### src/rtl/branch_ckpt_ctrl_if.sv
// rtl/branch_ckpt_ctrl_if.sv - dispatcher/branch-unit/regfile handshake bundle for the branch checkpoint controller
//
// Signals (direction as seen by the controller, i.e. the slave modport):
//   brIssue       in   dispatcher requests a checkpoint for a branch this cycle
//   brResolveEn   in   branch unit reports a resolution this cycle
//   brMispredict  in   qualifies brResolveEn: 1 = mispredicted, 0 = correct
//   brResolveId   in   checkpoint slot of the branch being resolved
//   brIssueAck    out  allocation granted this cycle
//   brIssueId     out  slot assigned to the granted branch
//   branchDeeper  out  regfile: advance the checkpoint tail
//   bFreeEn       out  regfile: retire the oldest checkpoint
//   misTaken      out  regfile and ROB: roll back to head
//   brStall       out  dispatcher must not issue branches
//   brCurMask     out  thermometer mask of outstanding branches
//   brErr         out  sticky protocol-violation flag
interface branch_ckpt_ctrl_if;
  logic       brIssue;
  logic       brResolveEn;
  logic       brMispredict;
  logic [1:0] brResolveId;
  logic       brIssueAck;
  logic [1:0] brIssueId;
  logic       branchDeeper;
  logic       bFreeEn;
  logic       misTaken;
  logic       brStall;
  logic [2:0] brCurMask;
  logic       brErr;

  modport master (
    output brIssue, brResolveEn, brMispredict, brResolveId,
    input  brIssueAck, brIssueId, branchDeeper, bFreeEn, misTaken,
           brStall, brCurMask, brErr
  );

  modport slave (
    input  brIssue, brResolveEn, brMispredict, brResolveId,
    output brIssueAck, brIssueId, branchDeeper, bFreeEn, misTaken,
           brStall, brCurMask, brErr
  );
endinterface

### src/rtl/branch_ckpt_ctrl.sv
// rtl/branch_ckpt_ctrl.sv - allocation, retirement and rollback control for the regfile branch checkpoint ring
//
// Ports:
//   clk  in     system clock, all state updates on the rising edge
//   rst  in     synchronous active-high reset
//   bif  slave  branch_ckpt_ctrl_if bundle (issue request/ack, resolve,
//               regfile checkpoint controls, stall, mask, sticky error)
//
// The ring has four slots. head names the last retired checkpoint (the
// architectural rollback point); tail names the newest allocated one. The
// oldest outstanding branch therefore lives in slot head+1, and a new branch
// is given slot tail+1. MAXBR outstanding branches leave one slot spare so
// head never collides with an allocated checkpoint.
module branch_ckpt_ctrl #(
  parameter int MAXBR = 3
) (
  input  logic                clk,
  input  logic                rst,
  branch_ckpt_ctrl_if.slave   bif
);

  if (MAXBR < 1 || MAXBR > 3) begin : g_bad_maxbr
    $error("branch_ckpt_ctrl: MAXBR must be in 1..3");
  end

  localparam logic [0:0] RUN   = 1'b0;
  localparam logic [0:0] FLUSH = 1'b1;

  localparam logic [1:0] MAXCNT = 2'(MAXBR);

  logic [0:0] state;
  logic [1:0] head;
  logic [1:0] tail;
  logic [1:0] count;
  logic       err_q;

  logic [1:0] nxt_head;
  logic [1:0] nxt_tail;
  logic       resolve_run;
  logic       resolve_ok;
  logic       mis_taken;
  logic       free_en;
  logic       stall;
  logic       issue_go;
  logic       proto_err;
  logic [2:0] cur_mask;

  assign nxt_head = head + 2'd1;
  assign nxt_tail = tail + 2'd1;

  // Resolves only count while running; the FLUSH cycle swallows any late
  // resolve from the squashed path without flagging it.
  assign resolve_run = bif.brResolveEn & (state == RUN);
  assign resolve_ok  = resolve_run & (count != 2'd0) & (bif.brResolveId == nxt_head);
  assign proto_err   = resolve_run & ~resolve_ok;

  assign mis_taken = resolve_ok & bif.brMispredict;
  assign free_en   = resolve_ok & ~bif.brMispredict;

  // A retirement in the same cycle opens the slot the issue needs.
  assign stall    = ((count == MAXCNT) & ~free_en) | (state == FLUSH);
  assign issue_go = bif.brIssue & ~stall & ~mis_taken;

  always_comb begin
    cur_mask = 3'b000;
    case (count)
      2'd0:    cur_mask = 3'b000;
      2'd1:    cur_mask = 3'b001;
      2'd2:    cur_mask = 3'b011;
      default: cur_mask = 3'b111;
    endcase
  end

  assign bif.misTaken     = mis_taken;
  assign bif.bFreeEn      = free_en;
  assign bif.brStall      = stall;
  assign bif.brIssueAck   = issue_go;
  assign bif.branchDeeper = issue_go;
  assign bif.brIssueId    = nxt_tail;
  assign bif.brCurMask    = cur_mask;
  assign bif.brErr        = err_q;

  always_ff @(posedge clk) begin
    if (rst) begin
      state <= RUN;
      head  <= 2'd0;
      tail  <= 2'd0;
      count <= 2'd0;
      err_q <= 1'b0;
    end else begin
      if (proto_err) begin
        err_q <= 1'b1;
      end

      if (mis_taken) begin
        // Discard every younger checkpoint; head stays as the restore point.
        tail  <= head;
        count <= 2'd0;
        state <= FLUSH;
      end else begin
        state <= RUN;
        if (issue_go) begin
          tail <= nxt_tail;
        end
        if (free_en) begin
          head <= nxt_head;
        end
        case ({issue_go, free_en})
          2'b10:   count <= count + 2'd1;
          2'b01:   count <= count - 2'd1;
          default: count <= count;
        endcase
      end
    end
  end

endmodule

### src/flat_wrapper.sv
// flat-port wrapper written by rule: the top's interface ports become plain ports
module branch_ckpt_ctrl_flat 
#(
  parameter int MAXBR = 3
)
  (clk, rst, bif_brIssue, bif_brResolveEn, bif_brMispredict, bif_brResolveId, bif_brIssueAck, bif_brIssueId, bif_branchDeeper, bif_bFreeEn, bif_misTaken, bif_brStall, bif_brCurMask, bif_brErr);
  branch_ckpt_ctrl_if bif_i ();
  input  logic clk;
  input  logic rst;
  input wire logic [$bits(bif_i.brIssue)-1:0] bif_brIssue;
  input wire logic [$bits(bif_i.brResolveEn)-1:0] bif_brResolveEn;
  input wire logic [$bits(bif_i.brMispredict)-1:0] bif_brMispredict;
  input wire logic [$bits(bif_i.brResolveId)-1:0] bif_brResolveId;
  output wire logic [$bits(bif_i.brIssueAck)-1:0] bif_brIssueAck;
  output wire logic [$bits(bif_i.brIssueId)-1:0] bif_brIssueId;
  output wire logic [$bits(bif_i.branchDeeper)-1:0] bif_branchDeeper;
  output wire logic [$bits(bif_i.bFreeEn)-1:0] bif_bFreeEn;
  output wire logic [$bits(bif_i.misTaken)-1:0] bif_misTaken;
  output wire logic [$bits(bif_i.brStall)-1:0] bif_brStall;
  output wire logic [$bits(bif_i.brCurMask)-1:0] bif_brCurMask;
  output wire logic [$bits(bif_i.brErr)-1:0] bif_brErr;
  assign bif_i.brIssue = bif_brIssue;
  assign bif_i.brResolveEn = bif_brResolveEn;
  assign bif_i.brMispredict = bif_brMispredict;
  assign bif_i.brResolveId = bif_brResolveId;
  assign bif_brIssueAck = bif_i.brIssueAck;
  assign bif_brIssueId = bif_i.brIssueId;
  assign bif_branchDeeper = bif_i.branchDeeper;
  assign bif_bFreeEn = bif_i.bFreeEn;
  assign bif_misTaken = bif_i.misTaken;
  assign bif_brStall = bif_i.brStall;
  assign bif_brCurMask = bif_i.brCurMask;
  assign bif_brErr = bif_i.brErr;
  branch_ckpt_ctrl #(.MAXBR(MAXBR)) u_core (.clk(clk), .rst(rst), .bif(bif_i));
endmodule
### config.mk
export PLATFORM = asap7
export DESIGN_NAME = branch_ckpt_ctrl_flat
export DESIGN_NICKNAME = d
export VERILOG_FILES = /design/src/rtl/branch_ckpt_ctrl_if.sv /design/src/rtl/branch_ckpt_ctrl.sv /design/src/flat_wrapper.sv
export SDC_FILE = /design/constraint.sdc
export NUM_CORES = 1
export LEC_CHECK = 0
export BUFFER_PORTS_ARGS = -buffer_cell BUFx2_ASAP7_75t_R
export CAP_MARGIN = 20
export CORE_UTILIZATION = 40
export CORNER = BC
export DETAILED_ROUTE_END_ITERATION = 8
export SLEW_MARGIN = 20
export SYNTH_ARGS = -nofsm -noshare
export SYNTH_HDL_FRONTEND = slang
export SYNTH_SLANG_ARGS = --single-unit
### constraint.sdc
# times in ps, capacitances in fF
create_clock -name clk -period 220 [get_ports clk]
set_clock_uncertainty 10 [all_clocks]
set_input_delay 33 -clock clk [delete_from_list [all_inputs] [get_ports clk]]
set_output_delay 33 -clock clk [all_outputs]
set_load 5 [all_outputs]
**Word-level counts from Yosys, hierarchy flattened**

Cells that the tools add are included.

- Add/subtract/negate cells: 4
- Equal/unequal tests: 6
- Reductions and logical operators: 6
- Bitwise gates (word level): 16
- Multiplexer cells: 5

Operator list:

| cell | count |
|---|---|
| bitwise AND 1 bit | 9 |
| one-hot mux 3 bit (3 select lines) | 1 |
| adder 2 x 1 -> 2 bit (second input constant) | 3 |
| equality test 2 bit (second input constant) | 3 |
| inverter 1 bit | 6 |
| nonzero test 2 bit | 3 |
| equality test 2 x 1 -> 1 bit (second input constant) | 2 |
| 2-to-1 mux 2 bit | 2 |
| one-hot mux 2 bit (2 select lines) | 1 |
| equality test 2 bit | 1 |
| logical NOT 2 bit | 1 |
| AND reduction 2 bit | 1 |
| OR reduction 2 bit | 1 |
| subtractor 2 x 1 -> 2 bit (second input constant) | 1 |
| 2-to-1 mux 1 bit | 1 |
| OR 1 bit | 1 |

- Output and inout bits: 11
- Register bits: 8
- Word-level logic and storage cells: 42
- Input bits: 7

**Depth between registers and ports, before layout**

Gate-level depths: netlist of run 1.

- Word-level depth: 13
- Gate-level depth with buffers: 7
- Mapped depth without buffers: 7

**Least setup slack after synthesis of run 1**

Ideal clock, no wire load.

- Path type: register to output
- Start: reg u_core.head[0]
- End: out bif_brStall
- Stages on the path, launching flop included: 7
- Data arrival time: 184.9 ps
- Setup slack: -7.9 ps
- Path buffers: 1
- Data required time: 177.0 ps
- Cell sequence: DFFHQNx1 -> BUFx6f -> XOR2x2 -> XOR2x2 -> NOR2x1 -> OR3x1 -> NAND2x1

- Longest elaborated chain between the ends: 7

RTL lines:

| item | RTL line | text |
|---|---|---|
| start, declared | branch_ckpt_ctrl.sv:32 | `logic [1:0] head;` |
| start signal, assigned | branch_ckpt_ctrl.sv:106 | `head <= nxt_head;` |
| adder 2 x 1 -> 2 bit | branch_ckpt_ctrl.sv:48 | `assign nxt_head = head + 2'd1;` |
| equality test 2 bit | branch_ckpt_ctrl.sv:54 | `assign resolve_ok = resolve_run & (count != 2'd0) & (bif.brResolveId == nxt_head);` |
| bitwise AND 1 bit | branch_ckpt_ctrl.sv:54 |  |
| bitwise AND 1 bit | branch_ckpt_ctrl.sv:58 | `assign free_en = resolve_ok & ~bif.brMispredict;` |
| net bif_bFreeEn | flat_wrapper.sv:17 | `output wire logic [$bits(bif_i.bFreeEn)-1:0] bif_bFreeEn;` |
| inverter 1 bit | branch_ckpt_ctrl.sv:61 | `assign stall = ((count == MAXCNT) & ~free_en) \| (state == FLUSH);` |
| bitwise AND 1 bit | branch_ckpt_ctrl.sv:61 |  |
| OR 1 bit | branch_ckpt_ctrl.sv:61 |  |
| end, declared | flat_wrapper.sv:19 | `output wire logic [$bits(bif_i.brStall)-1:0] bif_brStall;` |

The timed path passes the listed nets, and every way through them passes these cells.

**Worst setup path after layout of run 1**

- Start: reg u_core.head[0]
- End: out bif_brStall

- Longest elaborated chain between the ends: 7

RTL lines:

| item | RTL line |
|---|---|
| adder 2 x 1 -> 2 bit | branch_ckpt_ctrl.sv:48 |
| equality test 2 bit | branch_ckpt_ctrl.sv:54 |
| bitwise AND 1 bit | branch_ckpt_ctrl.sv:54 |
| bitwise AND 1 bit | branch_ckpt_ctrl.sv:58 |
| inverter 1 bit | branch_ckpt_ctrl.sv:61 |
| bitwise AND 1 bit | branch_ckpt_ctrl.sv:61 |
| OR 1 bit | branch_ckpt_ctrl.sv:61 |

Every way passes these cells.

==> results.sh, run 1 <==
export IMPL_drt_iter0_markers=4
export IMPL_ant_nets=0
export IMPL_pre_cts_slack_ps=6.86
export IMPL_fp_dieW_um=6.68
export IMPL_fill_cells=120
export IMPL_grt_max_degree=6
export IMPL_cp_end_kind="output pin"
export IMPL_synthTopCellsByArea="DFFHQNx1 (27%), XOR2x2 (7.3%), AND2x2 (5.0%), AOI21x1 (4.0%), NAND2x1 (4.0%)"
export IMPL_holdCritPathClass="in2reg"
export IMPL_setup_worst_path_class="reg2out"
export IMPL_yosysTopAreaCellShare_pct=26.6
export IMPL_cts_clk_slew_worst_paths_ps=13
export IMPL_syn_cell_area_um2=8.76
export IMPL_wl_per_cell_um=1.26
export IMPL_period_share_pct=106
export IMPL_yosys_warnings=1
export IMPL_ys_types=31
export IMPL_combPwrFrac_pct=42.1
export IMPL_seq_area_um2=2.33
export IMPL_antenna_cells=0
export IMPL_die_area_um2=44.6
export IMPL_dr_pass1_iters=3
export IMPL_p_switching_uw=59.5
export IMPL_violations="setup timing"
export IMPL_timing_fmax_mhz=4270
export IMPL_synthArstFlopShare_pct=0
export IMPL_rsz0062_at_grt="true"
export IMPL_status="complete, but fails checks"
export IMPL_clk_latency_ps=28
export IMPL_track_usage_pct=5.38
export IMPL_vias=677
export IMPL_rr_worst_depth=7
export IMPL_place_hpwl_um=136
export IMPL_min_path_cells=2
export IMPL_vias_per_cell=5.09
export IMPL_row_count=17
export IMPL_pwr_share_seq_pct=36.0
export IMPL_synth_compound_area_share_pct=20.8
export IMPL_synth_comb_area_leader="simple AND/OR/NAND/NOR gates"
export IMPL_min_period_ps=234
export IMPL_worstSetupStartpointType="register"
export IMPL_drv_cap=0
export IMPL_tightest_slew_ps=39.6
export IMPL_synth_top_area_cell="DFFHQNx1"
export IMPL_htree_levels=1
export IMPL_cts_sinks=8
export IMPL_fin_cells=133
export IMPL_area_growth_pct=42.9
export IMPL_maxSlewViolCount=0
export IMPL_avgSynthCellArea_um2=0.127
export IMPL_utilization_pct=58.8
export IMPL_reg2reg_to="u_core.head[1]"
export IMPL_io_pins=18
export IMPL_clock_power_share_pct=21.8
export IMPL_hold_path_endpoint="u_core.bif.brErr"
export IMPL_r2r_start="u_core.head[0]"
export IMPL_io_buffers=17
export IMPL_final_hold_viol_count=0
export IMPL_synthAdderAreaFrac_pct=0
export IMPL_power_leakage_nw=8.79
export IMPL_cp_required_ps=177
export IMPL_overflow=0
export IMPL_wl_um=167
export IMPL_grt_pass1_wl_um=286
export IMPL_reg2reg_setup_slack_ps=7
export IMPL_slew_headroom_pct=87.6
export IMPL_core_area_um2=21.3
export IMPL_p_per_area_mw_per_mm2=13800
export IMPL_synth_xor_xnor_area_share_pct=13.0
export IMPL_power_internal_uw=114
export IMPL_critPathMaxFanout=3
export IMPL_final_nets=108
export IMPL_grt_pass1_vias=715
export IMPL_drc=0
export IMPL_min_from="rst"
export IMPL_setup_viol=3
export IMPL_setup_slack_ps=-14.0
export IMPL_ir_worst_vdd_mv=4.23
export IMPL_dp_cells=123
export IMPL_ys_ff_latch=8
export IMPL_place_congestion=0.493
export IMPL_multi_input_area_um2=5.83
export IMPL_cts_buffers=3
export IMPL_initial_core_util_pct=41.1
export IMPL_fin_hold_ws_ps=3.02
export IMPL_power_uw=173
export IMPL_synthFlopType="DFFHQNx1"
export IMPL_holdBufCountCts=0
export IMPL_cts_tree="done"
export IMPL_chipHeight_um=6.68
export IMPL_cp_arrival_ps=191
export IMPL_synth_seq_area_share_pct=26.6
export IMPL_synthSimpleGateAreaFrac_pct=31.4
export IMPL_drive_above_1_share_pct=59.6
export IMPL_synthCells=69
export IMPL_switching_share_pct=34.3
export IMPL_synth_fp_nets=76
export IMPL_cts_path_max_buffers=2
export IMPL_root_buffer="BUFx2"
routing by layer:
layer | track usage (%) | routed length [µm] | up-vias
M3 | 10.3 | 77 | 27
M5 | 3.68 | 10 | 0
M1 | - | - | 295
M6 | 0 | 0 | 0
M4 | 2.24 | 12 | 10
M2 | 10.2 | 66 | 345
M7 | 0 | 0 | -
per-stage QoR:
stage | instance area, µm² | setup TNS, ps
2_1_floorplan | 8.89 | -1.43
3_3_place_gp | 11.4 | 0
3_5_place_dp | 11.4 | 0
4_1_cts | 12.4 | -47.0
5_1_grt | 12.5 | -51.3
6_report | 12.5 | -36.8
critical path, stage by stage, from the launching register on:
cell and delay (ps):
DFFHQNx1 43, XOR2x2 31, XOR2x2 30, NOR2x2 8, OR3x1 22, NAND2x1 9
BUFx3 17
cell usage in the layout (no fill, tap or decap), types with 2 or more instances in the layout:
cell type / Yosys / final
BUFx3: 0 / 12
AND3x1: 3 / 3
OA211x2: 2 / 2
BUFx6f: 1 / 5
BUFx2: 2 / 16
OA21x2: 3 / 3
XOR2x2: 4 / 4
INVx1: 7 / 7
AOI21x1: 3 / 3
XNOR2x2: 2 / 2
OAI21x1: 3 / 3
AO21x1: 2 / 2
NAND2x1: 4 / 4
INVx2: 2 / 2
DFFHQNx1: 8 / 8
AND2x2: 5 / 4
OR3x1: 2 / 2
cell usage after synthesis (2+ instances only):
| master | instances |
|---|---|
| AND2x2 | 5 |
| AND3x1 | 3 |
| AO21x1 | 2 |
| AOI21x1 | 3 |
| BUFx2 | 2 |
| DFFHQNx1 | 8 |
| INVx1 | 7 |
| INVx2 | 2 |
| NAND2x1 | 4 |
| NOR2x1 | 2 |
| OA211x2 | 2 |
| OA21x2 | 3 |
| OAI21x1 | 3 |
| OR3x1 | 2 |
| XNOR2x2 | 2 |
| XOR2x2 | 4 |
state kept, by name (all words and copies together), names as in the netlist:
signal / flops
u_core.count: 2
u_core.state: 1
u_core.tail: 2
u_core.bif.brErr: 1
u_core.head: 2
cells by family (layout without fill, tap and decap cells):
kind of cell,after synthesis,in the layout
AOI/OAI and AO/OA,16,16
xor gates and xnor gates,7,7
buffers and inverters,12,42
DFF,8,8
and+or+nand+nor,26,26
cell type report:
type / count / area share, %
multi-input combinational: 49 / 46.6
timing repair buffer: 30 / 21.8
clock buffer: 3 / 1.75
inverter: 9 / 3.38
tap: 34 / 7.92
sequential: 8 / 18.6
power groups by stage:
stage | combinational [mW] | clock (mW) | sequential (mW)
finish | 0.0731 | 0.0379 | 0.0624
global route | 0.0758 | 0.0407 | 0.0626
CTS | 0.0727 | 0.0386 | 0.0625
detailed placement | 0.0659 | 0 | 0.0641
global placement | 0.0658 | 0 | 0.0641
floorplan | 0.0482 | 0 | 0.0659
how the worst max path moves through the flow:
| stage | from | end | slack (ps) | cells after the start |
|---|---|---|---|---|
| 2_1_floorplan | u_core.head[0] | bif_brStall | -1 | 6 |
| 4_1_cts | u_core.head[0] | bif_brStall | -14 | 6 |
| 3_5_place_dp | bif_brResolveId[1] | bif_brStall | 7 | 7 |
| 6_report | u_core.head[0] | bif_brStall | -14 | 6 |
| 5_1_grt | u_core.head[0] | bif_brStall | -18 | 6 |
| 3_3_place_gp | bif_brResolveId[1] | bif_brStall | 6 | 7 |
timing repair:
action | in CTS | in global routing
setup endpoints to repair | 5 | 6
pin swaps | 9 | 6
setup buffers | 7 | 1
resized for setup | 7 | 4
Note: power is estimated with default switching activity, not from simulation.
==> run 2, diff against run 1 <==
--- a/config.mk
+++ b/config.mk
@@ -7,9 +7,10 @@
 export LEC_CHECK = 0
 export BUFFER_PORTS_ARGS = -buffer_cell BUFx2_ASAP7_75t_R
 export CAP_MARGIN = 20
-export CORE_UTILIZATION = 40
+export CORE_UTILIZATION = 51
 export CORNER = BC
 export DETAILED_ROUTE_END_ITERATION = 8
+export PLACE_DENSITY = 0.78
 export SLEW_MARGIN = 20
 export SYNTH_ARGS = -nofsm -noshare
 export SYNTH_HDL_FRONTEND = slang
==> results.sh, run 2 (synthesis gave the netlist of run 1 again) <==
export IMPL_overflow=0
export IMPL_io_buffers=17
export IMPL_ir_worst_vdd_mv=4.05
export IMPL_m4_length_um=14
export IMPL_worstSetupStartpointType="register"
export IMPL_final_hold_viol_count=0
export IMPL_cp_required_ps=177
export IMPL_setup_slack_ps=-16.1
export IMPL_critPathMaxFanout=5
export IMPL_slew_headroom_pct=88.1
export IMPL_cp_arrival_ps=193
export IMPL_violations="setup timing"
export IMPL_drc=0
export IMPL_vias=738
export IMPL_io_pins=18
export IMPL_rsz0062_at_grt="true"
export IMPL_drt_iter0_markers=3
export IMPL_p_switching_uw=59.2
export IMPL_power_internal_uw=115
export IMPL_dr_pass1_iters=2
export IMPL_antenna_cells=0
export IMPL_htree_levels=1
export IMPL_holdCritPathClass="in2reg"
export IMPL_fp_dieW_um=6.15
export IMPL_root_buffer="BUFx2"
export IMPL_combPwrFrac_pct=42.4
export IMPL_maxSlewViolCount=0
export IMPL_wl_per_cell_um=1.33
export IMPL_power_leakage_nw=8.75
export IMPL_clk_latency_ps=28
export IMPL_pwr_share_seq_pct=36.1
export IMPL_switching_share_pct=34.1
export IMPL_p_per_area_mw_per_mm2=13900
export IMPL_status="complete, but fails checks"
export IMPL_cts_clk_slew_worst_paths_ps=12
export IMPL_grt_max_degree=7
export IMPL_wl_m2_um=61
export IMPL_ant_nets=0
export IMPL_fin_tns_setup_ps=-46.2
export IMPL_reg_top3="u_core.count: 2 flops, u_core.head: 2 flops, u_core.tail: 2 flops"
export IMPL_area_growth_pct=42.6
export IMPL_layout_commonest_cell="BUFx2"
export IMPL_track_usage_pct=6.22
export IMPL_setup_viol=4
export IMPL_setup_worst_path_class="reg2out"
export IMPL_cts_path_max_buffers=2
export IMPL_core_area_um2=16.6
export IMPL_period_share_pct=107
export IMPL_clock_power_share_pct=21.5
export IMPL_final_nets=109
export IMPL_cp_end_kind="output pin"
export IMPL_initial_core_util_pct=52.7
export IMPL_drive_above_1_share_pct=60.0
export IMPL_holdBufCountCts=0
export IMPL_placedInstanceArea_um2=11.4
export IMPL_cts_buffers=3
export IMPL_die_area_um2=37.8
export IMPL_layout_common_cells="BUFx2 (16), BUFx3 (13), DFFHQNx1 (8)"
export IMPL_drv_cap=0
export IMPL_place_congestion=0.480
export IMPL_cts_sinks=8
export IMPL_timing_fmax_mhz=4240
export IMPL_cts_tree="done"
export IMPL_vias_per_cell=5.68
export IMPL_grt_pass1_vias=706
export IMPL_row_count=15
export IMPL_min_period_ps=236
export IMPL_chipHeight_um=6.15
export IMPL_tightest_slew_ps=38.2
export IMPL_grt_pass1_wl_um=279
export IMPL_wl_um=173
export IMPL_fin_area_um2=12.5
export IMPL_dr_wl_m3_um=88
export IMPL_place_hpwl_um=135
export IMPL_rr_worst_depth=7
export IMPL_min_path_cells=2
[run 2: cell types whose count changed in the layout (fill, tap and decap cells not counted), sizes merged]
cell  before  now
BUF       33   34
[run 2: cell type report]
class                   instances  area, µm²
flip-flops and latches          8       2.33
well taps                      30      0.875
fillers                        98       4.13
multi-input cells              49       5.83
repair buffers                 31       2.81
clock buffers                   3      0.219
inverters                       9      0.423
[run 2: repair_timing]
action	in CTS	in global routing
setup buffers	3	3
pin swaps	12	4
gates resized for setup	12	0
endpoints found under the setup margin	5	4
[run 2: path summary, 6_finish.rpt]
kind	endpoint	slack, ps	from
worst max-delay path	bif_brStall	-16	u_core.head[0]
worst min-delay path	u_core.tail[0]	3	rst
worst min register to register	u_core.bif.brErr	26	u_core.bif.brErr
worst max register to register	u_core.head[1]	5	u_core.head[0]
[run 2: per-stage QoR]
| stage | cells | hold WS, ps | util (%) | total power, mW | worst slack (ps) |
|---|---|---|---|---|---|
| 2_1_floorplan | 69 | 17.7 | - | 0.114 | -1.43 |
| 3_3_place_gp | 121 | 26.0 | 68.6 | 0.130 | 5.49 |
| 3_5_place_dp | 121 | 26.3 | 68.6 | 0.131 | 2.66 |
| 4_1_cts | 127 | 2.43 | 73.6 | 0.172 | -19.2 |
| 5_1_grt | 130 | 1.95 | 75.2 | 0.180 | -21.6 |
| 6_report | 130 | 2.71 | 75.2 | 0.174 | -16.1 |
[run 2: routing by layer]
metal	track usage, %	part of all wire [%]	up-vias
M7	0	0	-
M6	0	0	0
M5	2.67	5.2	0
M4	3.66	8.1	14
M3	12.8	51	31
M2	11.4	35	396
M1	-	-	297
[run 2: power by group through the flow]
stage                     logic (mW)  clock network (mW)  registers [mW]
final                         0.0737              0.0374          0.0627
after global routing          0.0762              0.0405          0.0629
after CTS                     0.0714              0.0378          0.0627
after detailed placement      0.0667                   0          0.0642
after global placement        0.0663                   0          0.0641
after floorplan               0.0482                   0          0.0659
[run 2: critical path, cell delays in order, from the launching register on]
cell and delay, ps:
DFFHQNx1 43, XOR2x2 32, XOR2x2 34, NOR2x2 9
OR3x1 21, NAND2x1 8, BUFx3 17
==> run 3, diff against run 2 <==
==> constraint.sdc (replaced) <==
# times in ps, capacitances in fF
create_clock -name clk -period 264 [get_ports clk]
set_clock_uncertainty 10 [all_clocks]
set_input_delay 39.6 -clock clk [delete_from_list [all_inputs] [get_ports clk]]
set_output_delay 39.6 -clock clk [all_outputs]
set_load 5 [all_outputs]
==> results.sh, run 3 (synthesis gave the netlist of run 1 again) <==
export IMPL_maxSlewViolCount=0
export IMPL_die_area_um2=37.8
export IMPL_utilization_pct=66.1
export IMPL_cp_end_kind="output pin"
export IMPL_cts_tree="done"
export IMPL_power_leakage_nw=7.04
export IMPL_grt_pass1_wl_um=250
export IMPL_io_buffers=17
export IMPL_grt_max_degree=8
export IMPL_place_hpwl_um=125
export IMPL_cts_path_max_buffers=2
export IMPL_layout_commonest_cell="BUFx2"
export IMPL_slowest_delay_ps=46
export IMPL_drive_above_1_share_pct=54.5
export IMPL_cts_clk_slew_worst_paths_ps=13
export IMPL_dr_pass1_iters=2
export IMPL_area_growth_pct=25.5
export IMPL_rsz0062_at_grt="false"
export IMPL_wl_per_cell_um=1.30
export IMPL_combPwrFrac_pct=36.8
export IMPL_crit_chain="XOR2x2 -> XOR2x2 -> NOR2x1 -> OR3x1 -> NAND2x1 -> BUFx2"
export IMPL_io_pins=18
export IMPL_fp_dieW_um=6.15
export IMPL_tightest_slew_ps=44.3
export IMPL_reg_top3="u_core.count: 2 flops, u_core.head: 2 flops, u_core.tail: 2 flops"
export IMPL_cts_sinks=8
export IMPL_min_period_ps=257
export IMPL_ir_worst_vdd_mv=2.97
export IMPL_track_usage_pct=5.55
export IMPL_p_switching_uw=47.7
export IMPL_cp_required_ps=214
export IMPL_status="finished, final reports clean"
export IMPL_fin_cells=118
export IMPL_final_nets=97
export IMPL_initial_core_util_pct=52.7
export IMPL_path_buf_inv=1
export IMPL_chipHeight_um=6.15
export IMPL_core_area_um2=16.6
export IMPL_fin_hold_ws_ps=8.30
export IMPL_root_buffer="BUFx2"
export IMPL_switching_share_pct=35.4
export IMPL_htree_levels=1
export IMPL_setup_worst_path_class="reg2out"
export IMPL_cp_common_cell="XOR2x2"
export IMPL_vias=661
export IMPL_holdCritPathClass="in2reg"
export IMPL_final_hold_viol_count=0
export IMPL_place_congestion=0.472
export IMPL_power_internal_uw=87.2
export IMPL_holdBufCountCts=0
export IMPL_fin_tns_setup_ps=0
export IMPL_fill_cells=113
export IMPL_row_count=15
export IMPL_antenna_cells=0
export IMPL_dp_cells=114
export IMPL_layout_common_cells="BUFx2 (20), INVx1 (7), DFFHQNx1 (7)"
export IMPL_cts_buffers=3
export IMPL_clock_power_share_pct=23.9
export IMPL_drc=0
export IMPL_drt_iter0_markers=14
export IMPL_cp_arrival_ps=208
export IMPL_drv_cap=0
export IMPL_p_per_area_mw_per_mm2=12300
export IMPL_clk_latency_ps=28
export IMPL_vias_per_cell=5.60
export IMPL_period_share_pct=97.5
export IMPL_ant_nets=0
export IMPL_pre_cts_slack_ps=29.3
export IMPL_timing_fmax_mhz=3890
export IMPL_overflow=0
export IMPL_setup_viol=0
export IMPL_grt_pass1_vias=639
export IMPL_setup_slack_ps=6.61
export IMPL_slowest_stage="DFFHQNx2"
export IMPL_pwr_share_seq_pct=39.4
export IMPL_slew_headroom_pct=86.1
export IMPL_worstSetupStartpointType="register"
export IMPL_cp_top_family="XOR/XNOR gates"
export IMPL_critPathMaxFanout=7
export IMPL_wl_um=153
==> run 3: power groups by stage <==
stage	clock network, mW	logic [mW]	registers (mW)
after floorplan	0	0.0392	0.0549
after global placement	0	0.0491	0.0544
after detailed placement	0	0.0493	0.0546
after CTS	0.0318	0.0495	0.0533
after global routing	0.0335	0.0515	0.0533
final	0.0322	0.0496	0.0531
==> run 3: what timing repair did <==
action                                 CTS  global route
setup buffers                            0             1
endpoints found under the hold margin    0             0
pin swaps                                0             1
setup endpoints to repair                1             1
resized for setup                        1             0
==> run 3: final cells by class <==
class | count | area [µm²] | area share (%)
clock buffer | 3 | 0.219 | 1.99
inverter | 9 | 0.423 | 3.85
tap | 30 | 0.875 | 7.96
sequential | 8 | 2.35 | 21.4
timing repair buffer | 19 | 1.41 | 12.9
multi-input combinational | 49 | 5.72 | 52.0
==> run 3: worst paths after layout <==
check / slack [ps] / endpoint / from / cells past startpoint
min reg2reg: 26 / u_core.bif.brErr / u_core.bif.brErr / 1
min: 8 / u_core.tail[0] / rst / 2
max: 7 / bif_brStall / u_core.head[0] / 6
max reg2reg: 58 / u_core.head[1] / u_core.head[0] / 6
==> run 3: per-layer routing <==
layer	wire length, µm	up-vias	global-route usage, %
M1	-	273	-
M2	54	340	11.0
M3	70	35	10.4
M4	16	13	2.48
M5	11	0	3.52
M6	0	0	0
M7	0	-	0
==> run 3: stage by stage <==
stage                     power [mW]  instance area, µm²
after floorplan               0.0941                8.76
after global placement         0.104                10.7
after detailed placement       0.104                10.7
after CTS                      0.135                10.9
after global routing           0.138                11.0
final                          0.135                11.0
